--- src/rtl/pipe_ctrl_pkg.sv ---
// Shared types and constants for the pipeline hazard/flush controller.
// ROM_DEPTH defaults to 4096 words (12-bit PC) unless the build supplies it.
`ifndef ROM_DEPTH
`define ROM_DEPTH 4096
`endif

package pipe_ctrl_pkg;
  localparam int ADDR_W          = $clog2(`ROM_DEPTH);
  localparam int FLUSH_EXTRA_MAX = 3;
  localparam int PERF_W          = 16;

  // RUN: normal issue; FLUSH: draining wrong-path instructions after a jump
  typedef enum logic {
    CTRL_RUN   = 1'b0,
    CTRL_FLUSH = 1'b1
  } ctrl_state_e;
endpackage

--- src/rtl/pipe_ctrl_sat_cnt.sv ---
// Saturating 16-bit event counter; cleared only by reset.
module ctrl_sat_cnt
  import pipe_ctrl_pkg::*;
(
  input  logic              clk,
  input  logic              rst,
  input  logic              en,
  output logic [PERF_W-1:0] cnt
);
  logic [PERF_W-1:0] cnt_reg;

  // Count enabled cycles, sticking at all-ones instead of wrapping
  always_ff @(posedge clk or posedge rst) begin
    if (rst) begin
      cnt_reg <= '0;
    end else if (en && (cnt_reg != '1)) begin
      cnt_reg <= cnt_reg + PERF_W'(1);
    end
  end

  assign cnt = cnt_reg;
endmodule

--- src/rtl/pipe_ctrl.sv ---
// Pipeline control: resolves jumps, EXU stalls and IDU load-use hazards into
// PC / IF-ID / ID-EX stall and flush controls, with FLUSH_EXTRA (0..3) bubble
// cycles after a taken jump.
// Optional macro CTRL_PERF_CNT_EN enables stall/bubble performance counters;
// without it stall_cnt_o and flush_cnt_o are constant zero.
module pipe_ctrl
  import pipe_ctrl_pkg::*;
#(
  parameter int FLUSH_EXTRA = 1
)(
  input  logic              clk,
  input  logic              rst,
  input  logic              jump_en_i_exu_ctrl,
  input  logic [ADDR_W-1:0] jump_addr_i_exu_ctrl,
  input  logic              stall_req_i_exu_ctrl,
  input  logic              hazard_i_idu_ctrl,
  output logic              jump_en_o_ctrl_pcu,
  output logic [ADDR_W-1:0] jump_addr_o_ctrl_pcu,
  output logic              pc_stall_o_ctrl_pcu,
  output logic              ifid_stall_o_ctrl_ifu2idu,
  output logic              ifid_flush_o_ctrl_ifu2idu,
  output logic              hold_flag_o_ctrl_idu2exu,
  output logic              idex_stall_o_ctrl_idu2exu,
  output logic [15:0]       stall_cnt_o,
  output logic [15:0]       flush_cnt_o
);
  // Counter value loaded on a jump so that FLUSH lasts exactly FLUSH_EXTRA cycles
  localparam logic [1:0] FLUSH_LOAD = (FLUSH_EXTRA > 0) ? 2'(FLUSH_EXTRA - 1) : 2'd0;

  ctrl_state_e state_reg, state_next;
  logic [1:0]  flush_cnt_reg, flush_cnt_next;

  logic jump_act;
  logic exu_act;
  logic haz_act;
  logic tail_act;

  // Priority decode: jump > EXU stall > IDU hazard > FLUSH tail; all quiet in reset
  assign jump_act = ~rst & jump_en_i_exu_ctrl;
  assign exu_act  = ~rst & ~jump_en_i_exu_ctrl & stall_req_i_exu_ctrl;
  assign haz_act  = ~rst & ~jump_en_i_exu_ctrl & ~stall_req_i_exu_ctrl & hazard_i_idu_ctrl;
  assign tail_act = ~rst & ~jump_en_i_exu_ctrl & ~stall_req_i_exu_ctrl & ~hazard_i_idu_ctrl
                  & (state_reg == CTRL_FLUSH);

  // State and flush down-counter registers
  always_ff @(posedge clk or posedge rst) begin
    if (rst) begin
      state_reg     <= CTRL_RUN;
      flush_cnt_reg <= 2'd0;
    end else begin
      state_reg     <= state_next;
      flush_cnt_reg <= flush_cnt_next;
    end
  end

  // Next state: a jump (re)starts the tail; stalls and hazards freeze it
  always_comb begin
    state_next     = state_reg;
    flush_cnt_next = flush_cnt_reg;
    if (jump_act) begin
      if (FLUSH_EXTRA > 0) begin
        state_next     = CTRL_FLUSH;
        flush_cnt_next = FLUSH_LOAD;
      end else begin
        state_next     = CTRL_RUN;
        flush_cnt_next = 2'd0;
      end
    end else if (tail_act) begin
      if (flush_cnt_reg == 2'd0) begin
        state_next = CTRL_RUN;
      end else begin
        flush_cnt_next = flush_cnt_reg - 2'd1;
      end
    end
  end

  // Output decode; flushes only fire when the matching stage is not stalled
  always_comb begin
    jump_en_o_ctrl_pcu        = jump_act;
    jump_addr_o_ctrl_pcu      = jump_act ? jump_addr_i_exu_ctrl : '0;
    pc_stall_o_ctrl_pcu       = exu_act | haz_act;
    ifid_stall_o_ctrl_ifu2idu = exu_act | haz_act;
    idex_stall_o_ctrl_idu2exu = exu_act;
    ifid_flush_o_ctrl_ifu2idu = jump_act | tail_act;
    hold_flag_o_ctrl_idu2exu  = jump_act | haz_act | tail_act;
  end

`ifdef CTRL_PERF_CNT_EN
  ctrl_sat_cnt u_stall_cnt (
    .clk (clk),
    .rst (rst),
    .en  (pc_stall_o_ctrl_pcu),
    .cnt (stall_cnt_o)
  );

  ctrl_sat_cnt u_flush_cnt (
    .clk (clk),
    .rst (rst),
    .en  (hold_flag_o_ctrl_idu2exu),
    .cnt (flush_cnt_o)
  );
`else
  assign stall_cnt_o = 16'd0;
  assign flush_cnt_o = 16'd0;
`endif
endmodule

--- config.mk ---
export PLATFORM = asap7
export DESIGN_NAME = pipe_ctrl
export DESIGN_NICKNAME = d
export VERILOG_FILES = /design/src/rtl/pipe_ctrl_pkg.sv /design/src/rtl/pipe_ctrl_sat_cnt.sv /design/src/rtl/pipe_ctrl.sv
export SDC_FILE = /design/constraint.sdc
export NUM_CORES = 1
export LEC_CHECK = 0
export ABC_AREA = 1
export ABC_CLOCK_PERIOD_IN_PS = 220
export BUFFER_PORTS_ARGS = -buffer_cell BUFx2_ASAP7_75t_R
export CAP_MARGIN = 20
export CORE_MARGIN = 1
export CORE_UTILIZATION = 38
export CORNER = BC
export DETAILED_ROUTE_END_ITERATION = 8
export PLACE_DENSITY = 0.82
export SLEW_MARGIN = 0
export SYNTH_ARGS = -nofsm -noshare
export SYNTH_HDL_FRONTEND = slang
export SYNTH_SLANG_ARGS = --single-unit
--- constraint.sdc ---
# times in ps, capacitances in fF
create_clock -name clk -period 220 [get_ports clk]
set_clock_uncertainty 5 [all_clocks]
set_input_delay 0 -clock clk [delete_from_list [all_inputs] [get_ports clk]]
set_output_delay 0 -clock clk [all_outputs]
set_load 10 [all_outputs]
--- asap7_excerpts/config.mk ---
# Some lines of asap7/config.mk
# A value set with ?= is a default, which the design's own settings replace.
export DONT_USE_CELLS          = *x1p*_ASAP7* *xp*_ASAP7*
export DONT_USE_CELLS          += SDF* ICG*
export MIN_ROUTING_LAYER       ?= M2
export MIN_CLK_ROUTING_LAYER   ?= M4
export MAX_ROUTING_LAYER       ?= M7
--- asap7_excerpts/tech.lef ---
# Some lines of asap7/lef/asap7_tech_1x_201209.lef
LAYER M2
  TYPE ROUTING ;
  DIRECTION HORIZONTAL ;
  WIDTH 0.018 ;
  PITCH 0.045 0.036 ;
END M2
LAYER M3
  TYPE ROUTING ;
  DIRECTION VERTICAL ;
  PITCH 0.036 ;
  WIDTH 0.018 ;
END M3
LAYER M4
  TYPE ROUTING ;
  DIRECTION HORIZONTAL ;
  PITCH 0.048 ;
  WIDTH 0.024 ;
END M4
LAYER M5
  TYPE ROUTING ;
  DIRECTION VERTICAL ;
  PITCH 0.048 ;
  WIDTH 0.024 ;
END M5
LAYER M6
  TYPE ROUTING ;
  DIRECTION HORIZONTAL ;
  PITCH 0.064 ;
  WIDTH 0.032 ;
END M6
LAYER M7
  TYPE ROUTING ;
  DIRECTION VERTICAL ;
  PITCH 0.064 ;
  WIDTH 0.032 ;
  TYPE ROUTING ;
  DIRECTION VERTICAL ;
END M7
# Some lines of asap7/lef/asap7sc7p5t_28_R_1x_220121a.lef
SITE asap7sc7p5t
  CLASS CORE ;
  SIZE 0.054 BY 0.270 ;
END asap7sc7p5t
--- asap7_excerpts/setRC.tcl ---
# Some lines of asap7/setRC.tcl
# kohm/um and fF/um, for estimates until the routed wires are extracted.
set_layer_rc -layer M2 -resistance 4.62311E-02 -capacitance 1.84542E-01
set_layer_rc -layer M3 -resistance 3.63251E-02 -capacitance 1.53955E-01
set_layer_rc -layer M4 -resistance 2.03083E-02 -capacitance 1.89434E-01
set_layer_rc -layer M5 -resistance 1.93005E-02 -capacitance 1.71593E-01
set_layer_rc -layer M6 -resistance 1.18619E-02 -capacitance 1.76146E-01
set_layer_rc -layer M7 -resistance 1.25311E-02 -capacitance 1.47030E-01
set_wire_rc -signal -resistance 3.23151E-02 -capacitance 1.73323E-01
set_wire_rc -clock -resistance 5.13971E-02 -capacitance 1.44549E-01
--- asap7_excerpts/cells.lib ---
/* An excerpt, not the whole library; the values are those that the flow read. Cells: for some kinds
   of gate, the type with the most instances after synthesis. It also covers part of the worst setup
   path after synthesis. Delay tables are given for some arcs of that path, cut to the rows and
   columns near its slews and loads. Units and nominal conditions, the same in each file, are given
   once. Everything else is left out. */
/* asap7/lib/NLDM/asap7sc7p5t_INVBUF_RVT_FF_nldm_220122.lib.gz */
library (asap7sc7p5t_INVBUF_RVT_FF_nldm_211120) {
  delay_model : table_lookup;
  capacitive_load_unit (1,ff);
  leakage_power_unit : "1pW";
  time_unit : "1ps";
  voltage_unit : "1V";
  input_threshold_pct_fall : 50;
  input_threshold_pct_rise : 50;
  nom_temperature : 0;
  nom_voltage : 0.77;
  output_threshold_pct_fall : 50;
  output_threshold_pct_rise : 50;
  slew_lower_threshold_pct_fall : 10;
  slew_lower_threshold_pct_rise : 10;
  slew_upper_threshold_pct_fall : 90;
  slew_upper_threshold_pct_rise : 90;
  operating_conditions (PVT_0P77V_0C) {
    process : 1;
    temperature : 0;
    voltage : 0.77;
  }
  lu_table_template (delay_template_7x7_x1) {
    variable_1 : input_net_transition;
    variable_2 : total_output_net_capacitance;
  }
  cell (BUFx2_ASAP7_75t_R) {
    area : 0.0729;
    leakage_power () {
      value : 86.9786;
    }
    pin (Y) {
      direction : output;
      function : "A";
    }
    pin (A) {
      direction : input;
      capacitance : 0.577042;
    }
  }
  cell (INVx1_ASAP7_75t_R) {
    area : 0.04374;
    leakage_power () {
      value : 32.6162;
    }
    pin (Y) {
      direction : output;
      function : "!A";
      timing () {
        related_pin : "A";
        timing_sense : negative_unate;
        timing_type : combinational;
        cell_fall (delay_template_7x7_x1) {
          index_1 ("10, 20");
          index_2 ("0.72, 1.44");
          values ( \
            "5.91043, 7.93671", \
            "7.4414, 10.1602" \
          );
        }
      }
    }
    pin (A) {
      direction : input;
      capacitance : 0.683716;
    }
  }
}
/* asap7/lib/NLDM/asap7sc7p5t_SIMPLE_RVT_FF_nldm_211120.lib.gz */
library (asap7sc7p5t_SIMPLE_RVT_FF_nldm_250407) {
  lu_table_template (delay_template_7x7) {
    variable_1 : input_net_transition;
    variable_2 : total_output_net_capacitance;
  }
  cell (AND3x1_ASAP7_75t_R) {
    area : 0.08748;
    cell_leakage_power : 64.4823;
    leakage_power () {
      value : 64.4823;
    }
    pin (Y) {
      direction : output;
      function : "(A * B * C)";
    }
    pin (A) {
      direction : input;
      capacitance : 0.653322;
    }
    pin (B) {
      direction : input;
      capacitance : 0.612447;
    }
    pin (C) {
      direction : input;
      capacitance : 0.645417;
    }
  }
  cell (NAND2x2_ASAP7_75t_R) {
    area : 0.1458;
    cell_leakage_power : 146.047;
    leakage_power () {
      value : 146.047;
    }
    pin (Y) {
      direction : output;
      function : "(!A) + (!B)";
      timing () {
        related_pin : "B";
        timing_sense : negative_unate;
        timing_type : combinational;
        cell_rise (delay_template_7x7) {
          index_1 ("10, 20");
          index_2 ("1.44, 2.88, 5.76");
          values ( \
            "7.92297, 10.0419, 14.0515", \
            "10.1703, 12.9648, 17.418" \
          );
        }
      }
    }
    pin (A) {
      direction : input;
      capacitance : 2.09909;
    }
    pin (B) {
      direction : input;
      capacitance : 2.22176;
    }
  }
  cell (NOR2x1_ASAP7_75t_R) {
    area : 0.08748;
    pin (Y) {
      direction : output;
      function : "(!A * !B)";
      timing () {
        related_pin : "A";
        timing_sense : negative_unate;
        timing_type : combinational;
        cell_rise (delay_template_7x7) {
          index_1 ("5, 10, 20, 40, 80");
          index_2 ("0.72, 1.44, 2.88, 5.76");
          values ( \
            "6.86443, 8.7756, 12.5136, 19.903", \
            "8.09743, 10.0696, 13.8263, 21.2394", \
            "9.68593, 12.0373, 16.2116, 23.694", \
            "11.8207, 14.7139, 19.708, 28.227", \
            "14.3046, 18.1744, 24.5239, 34.8944" \
          );
        }
      }
    }
    pin (A) {
      direction : input;
      capacitance : 1.08944;
    }
    pin (B) {
      direction : input;
      capacitance : 1.10419;
    }
  }
}
/* asap7/lib/NLDM/asap7sc7p5t_SEQ_RVT_FF_nldm_220123.lib */
library (asap7sc7p5t_SEQ_RVT_FF_nldm_220123) {
  lu_table_template (delay_template_7x7) {
    variable_1 : input_net_transition;
    variable_2 : total_output_net_capacitance;
  }
  cell (DFFASRHQNx1_ASAP7_75t_R) {
    area : 0.37908;
    pin (QN) {
      direction : output;
      function : "IQN";
      timing () {
        related_pin : "CLK";
        timing_sense : non_unate;
        timing_type : rising_edge;
        cell_fall (delay_template_7x7) {
          index_1 ("5, 10, 20");
          index_2 ("1.44, 2.88");
          values ( \
            "40.4407, 46.7566", \
            "41.9779, 48.2945", \
            "44.7739, 51.0991" \
          );
        }
      }
    }
    pin (CLK) {
      direction : input;
      capacitance : 0.503152;
    }
    pin (D) {
      direction : input;
      capacitance : 0.623429;
    }
    pin (RESETN) {
      direction : input;
      capacitance : 0.802909;
    }
    pin (SETN) {
      direction : input;
      capacitance : 1.16446;
    }
    ff (IQN,IQNN) {
      clear : "!SETN";
      clocked_on : "CLK";
      next_state : "!D";
      preset : "!RESETN";
    }
  }
}
The excerpt's cells in the synthesized netlist
cells by type
  library cell      count  area (sq um)
  BUFx2             35     2.552
  AND3x1            13     1.137
  INVx1             6      0.262
  NAND2x2           4      0.583
  DFFASRHQNx1       3      1.137
  NOR2x1            3      0.262
  other types (12)  14     1.633
  all cells         78     7.567

Cell delays on the worst setup path before layout
OpenSTA, ideal clock, no wires.

start of the path
  path kind = register to register
  launch clock arrival = 0.0 ps

arc by arc
  library cell  timing arc  edge in and out  input slew (ps)  fanout  output load (fF)  cell delay (ps)
  DFFASRHQNx1   CLK->QN     rise->fall       0.0              2       2.19              42.2
  NOR2x1        A->Y        fall->rise       23.1             2       1.91              13.9
  INVx1         A->Y        rise->fall       16.6             1       1.09              8.2
  NOR2x1        A->Y        fall->rise       9.6              3       3.66              15.7
  NAND3x1       A->Y        rise->fall       24.7             1       2.22              12.8
  NAND2x2       B->Y        fall->rise       18.4             1       0.62              8.3

end of the path
  arrival = 101.0 ps
  required time = 200.2 ps
  setup slack = 99.1 ps

==> run_results.csv <==
group,metric,value,unit
critical_path,crit_family,"flip-flops",
outcome,status,"finished clean",
cells_and_area,final_common_cell,"BUFx2",
critical_path,path_buf_inv,1,
cells_and_area,fillerInstances,111,
sta,min_period_over_period,0.685,
detailed_routing,first_pass_iters,2,
cts,insertion_delay,25,ps
cts,cts_buffers,3,
detailed_routing,wl_m4,37,um
min_path,hp-class,"primary input to async pin",
critical_path,reg2reg_to,"flush_cnt_reg[0]",
global_routing,grt_usage,0.0521,
floorplan,die_w,6.46,um
power,max-vdd-ir-drop,3030,uV
logic_synthesis,netlist_instances,78,
placed_design,place_congestion,0.471,
placed_design,placedCellCount,141,
critical_path,crit_type,"flip-flop to output port",
detailed_routing,wl_m3,61,um
cts,cts_max_level,1,
cts,cts_setup_buffers,0,
cells_and_area,drive_above_1_share,0.417,
cells_and_area,fin_nets,133,
critical_path,slowest_delay,45,ps
sta,worst_slew_pin_slew,47.3,ps
detailed_routing,ant_nets,0,
logic_synthesis,ys_ff_latch,3,
sta,fin_crit,151,ps
placed_design,post-dp-hpwl,161,um
sta,maxSlewViolCount,0,
critical_path,reg2reg_depth,5,
cells_and_area,largest_reg_flops,2,
critical_path,end_kind,"output port",
cts,ctsRootBufferMaster,"BUFx2",
critical_path,worstReg2RegStart,"state_reg",
floorplan,placementRows,16,
floorplan,io_pins,67,
detailed_routing,vias,636,
job,maxCapViolCount,0,
sta,finalHoldViolations,0,
logic_synthesis,synth.distinct_cells,18,
cells_and_area,syn2layout_area_growth,34.3,%
detailed_routing,route.detailed.drc,0,
sta,setup_viol,0,
detailed_routing,avgRoutedWirePerCell,1.23,um
global_routing,grt_pass1_wl,278,um
detailed_routing,drt-total-wl,181,um
floorplan,coreArea,19.1,um2
logic_synthesis,yosysWarnings,1,
critical_path,cpMaxStageDelayCell,"DFFASRHQNx1",
global_routing,overflow,0,
placed_design,io_buffers,34,
logic_synthesis,seq_area_frac_synth,0.150,
critical_path,cp-start-kind,"flip-flop",
detailed_routing,drt-initial-drc-count,1,
global_routing,grt_pass1_vias,644,
logic_synthesis,syn_area_per_cell,0.0970,um2
cts,clock_sinks,3,
sta,fin_setup_tns,0,ps
sta,max_slew_margin,0.852,
power,leakage,0.00470,uW
critical_path,required,215,ps
floorplan,initial_core_util,0.396,
cts,postCtsResizedCells,0,
critical_path,crit_chain,"NOR2x1, AOI21x1, OAI21x1, BUFx2",
detailed_routing,via_per_inst,4.33,
cts,clkTransAtPathRegs,7,ps
power,power_density,14300,mW/mm2
detailed_routing,wl_m2,62,um
cells_and_area,mostFrequentLayoutCells,"BUFx2, TIELOx1, AND3x1",
global_routing,grt_max_degree,17,
sta,max_clock_freq,6630,MHz
cts,clk_path_buf_depth,2,
critical_path,critical_path_peak_fanout,3,
floorplan,fp.dieH,6.46,um
critical_path,cp.arrival,146,ps
logic_synthesis,synthesis.area,7.57,um2
cts,tritoncts,"done",
sta,rsz0062_at_grt,"no",
floorplan,dieArea,41.8,um2
cells_and_area,fin_cells,147,
cells_and_area,insertedDiodeCount,0,
critical_path,reg2reg_slack,93,ps
synth_stat cells:
library cell  count  share of area
NAND2x2           4          0.077
OAI21x1           2          0.031
BUFx6f            1          0.019
AND2x2            1          0.012
TIEHIx1           1         0.0058
NOR3x1            1          0.021
BUFx2            35           0.34
NOR2x2            1          0.019
AOI211x1          1          0.023
AOI21x1           1          0.015
NAND3x1           1          0.021
DFFASRHQNx1       3           0.15
TIELOx1           1         0.0058
INVx1             6          0.035
NOR2x1            3          0.035
INVx4             2          0.023
AOI22x1           1          0.019
AND3x1           13           0.15
cells by family after synthesis:
family / after synthesis / synth area share
DFF: 3 / 0.150
AOI/OAI and AO/OA: 5 / 0.0886
and+or+nand+nor: 24 / 0.335
other: 2 / 0.0116
buffers and inverters: 44 / 0.414
tightest hold or removal path: stages:
cell	delay, ps
BUFx2	11
BUFx2	15
BUFx2	16
INVx4	10
cell type report:
type / count / area [um2] / share of cell area
Multi-Input combinational cell: 29 / 3.21 / 0.316
Tap cell: 32 / 0.933 / 0.0918
Tie cell: 35 / 1.53 / 0.151
Timing Repair Buffer: 36 / 2.62 / 0.258
Clock buffer: 4 / 0.292 / 0.0287
Sequential cell: 3 / 1.14 / 0.112
Inverter: 8 / 0.437 / 0.0430
report_power, final:
group | total (uW) | switching (uW) | internal (uW)
sequential | 15.2 | 0.663 | 14.6
combinational | 95.2 | 79.2 | 15.9
clock | 34.6 | 10.9 | 23.7
how the worst max path moves through the flow:
stage,start,end,depth (start not counted),slack [ps]
finish,state_reg,hold_flag_o_ctrl_idu2exu,4,69
global route,state_reg,hold_flag_o_ctrl_idu2exu,4,64
CTS,state_reg,hold_flag_o_ctrl_idu2exu,4,68
detailed placement,state_reg,flush_cnt_reg[0],5,93
global placement,state_reg,flush_cnt_reg[0],5,95
floorplan,state_reg,flush_cnt_reg[0],5,99
routing by layer:
metal	GRT usage	part of all wire
M2	0.101	0.34
M3	0.0773	0.34
M4	0.0480	0.20
M5	0.0379	0.10
M6	0	0
M7	0	0
through the flow:
| step | power (uW) | setup WS, ps | area, um2 | hold WS, ps | utilization |
|---|---|---|---|---|---|
| 6_report | 145 | 69.2 | 10.2 | 2.63 | 0.531 |
| 5_1_grt | 149 | 63.6 | 10.2 | 3.06 | 0.531 |
| 4_1_cts | 145 | 67.9 | 10.2 | 2.53 | 0.531 |
| 3_5_place_dp | 109 | 93.5 | 9.72 | 10.5 | 0.508 |
| 3_3_place_gp | 109 | 94.7 | 9.72 | 9.45 | 0.508 |
| 2_1_floorplan | 109 | 99.1 | 9.01 | 4.62 | - |
repair_timing:
| action | CTS | global route |
|---|---|---|
| hold buffers | 2 | 0 |
| endpoints found under the setup margin | 0 | 0 |
| hold endpoints to repair | 3 | 0 |
(Power assumes the default switching activity.)
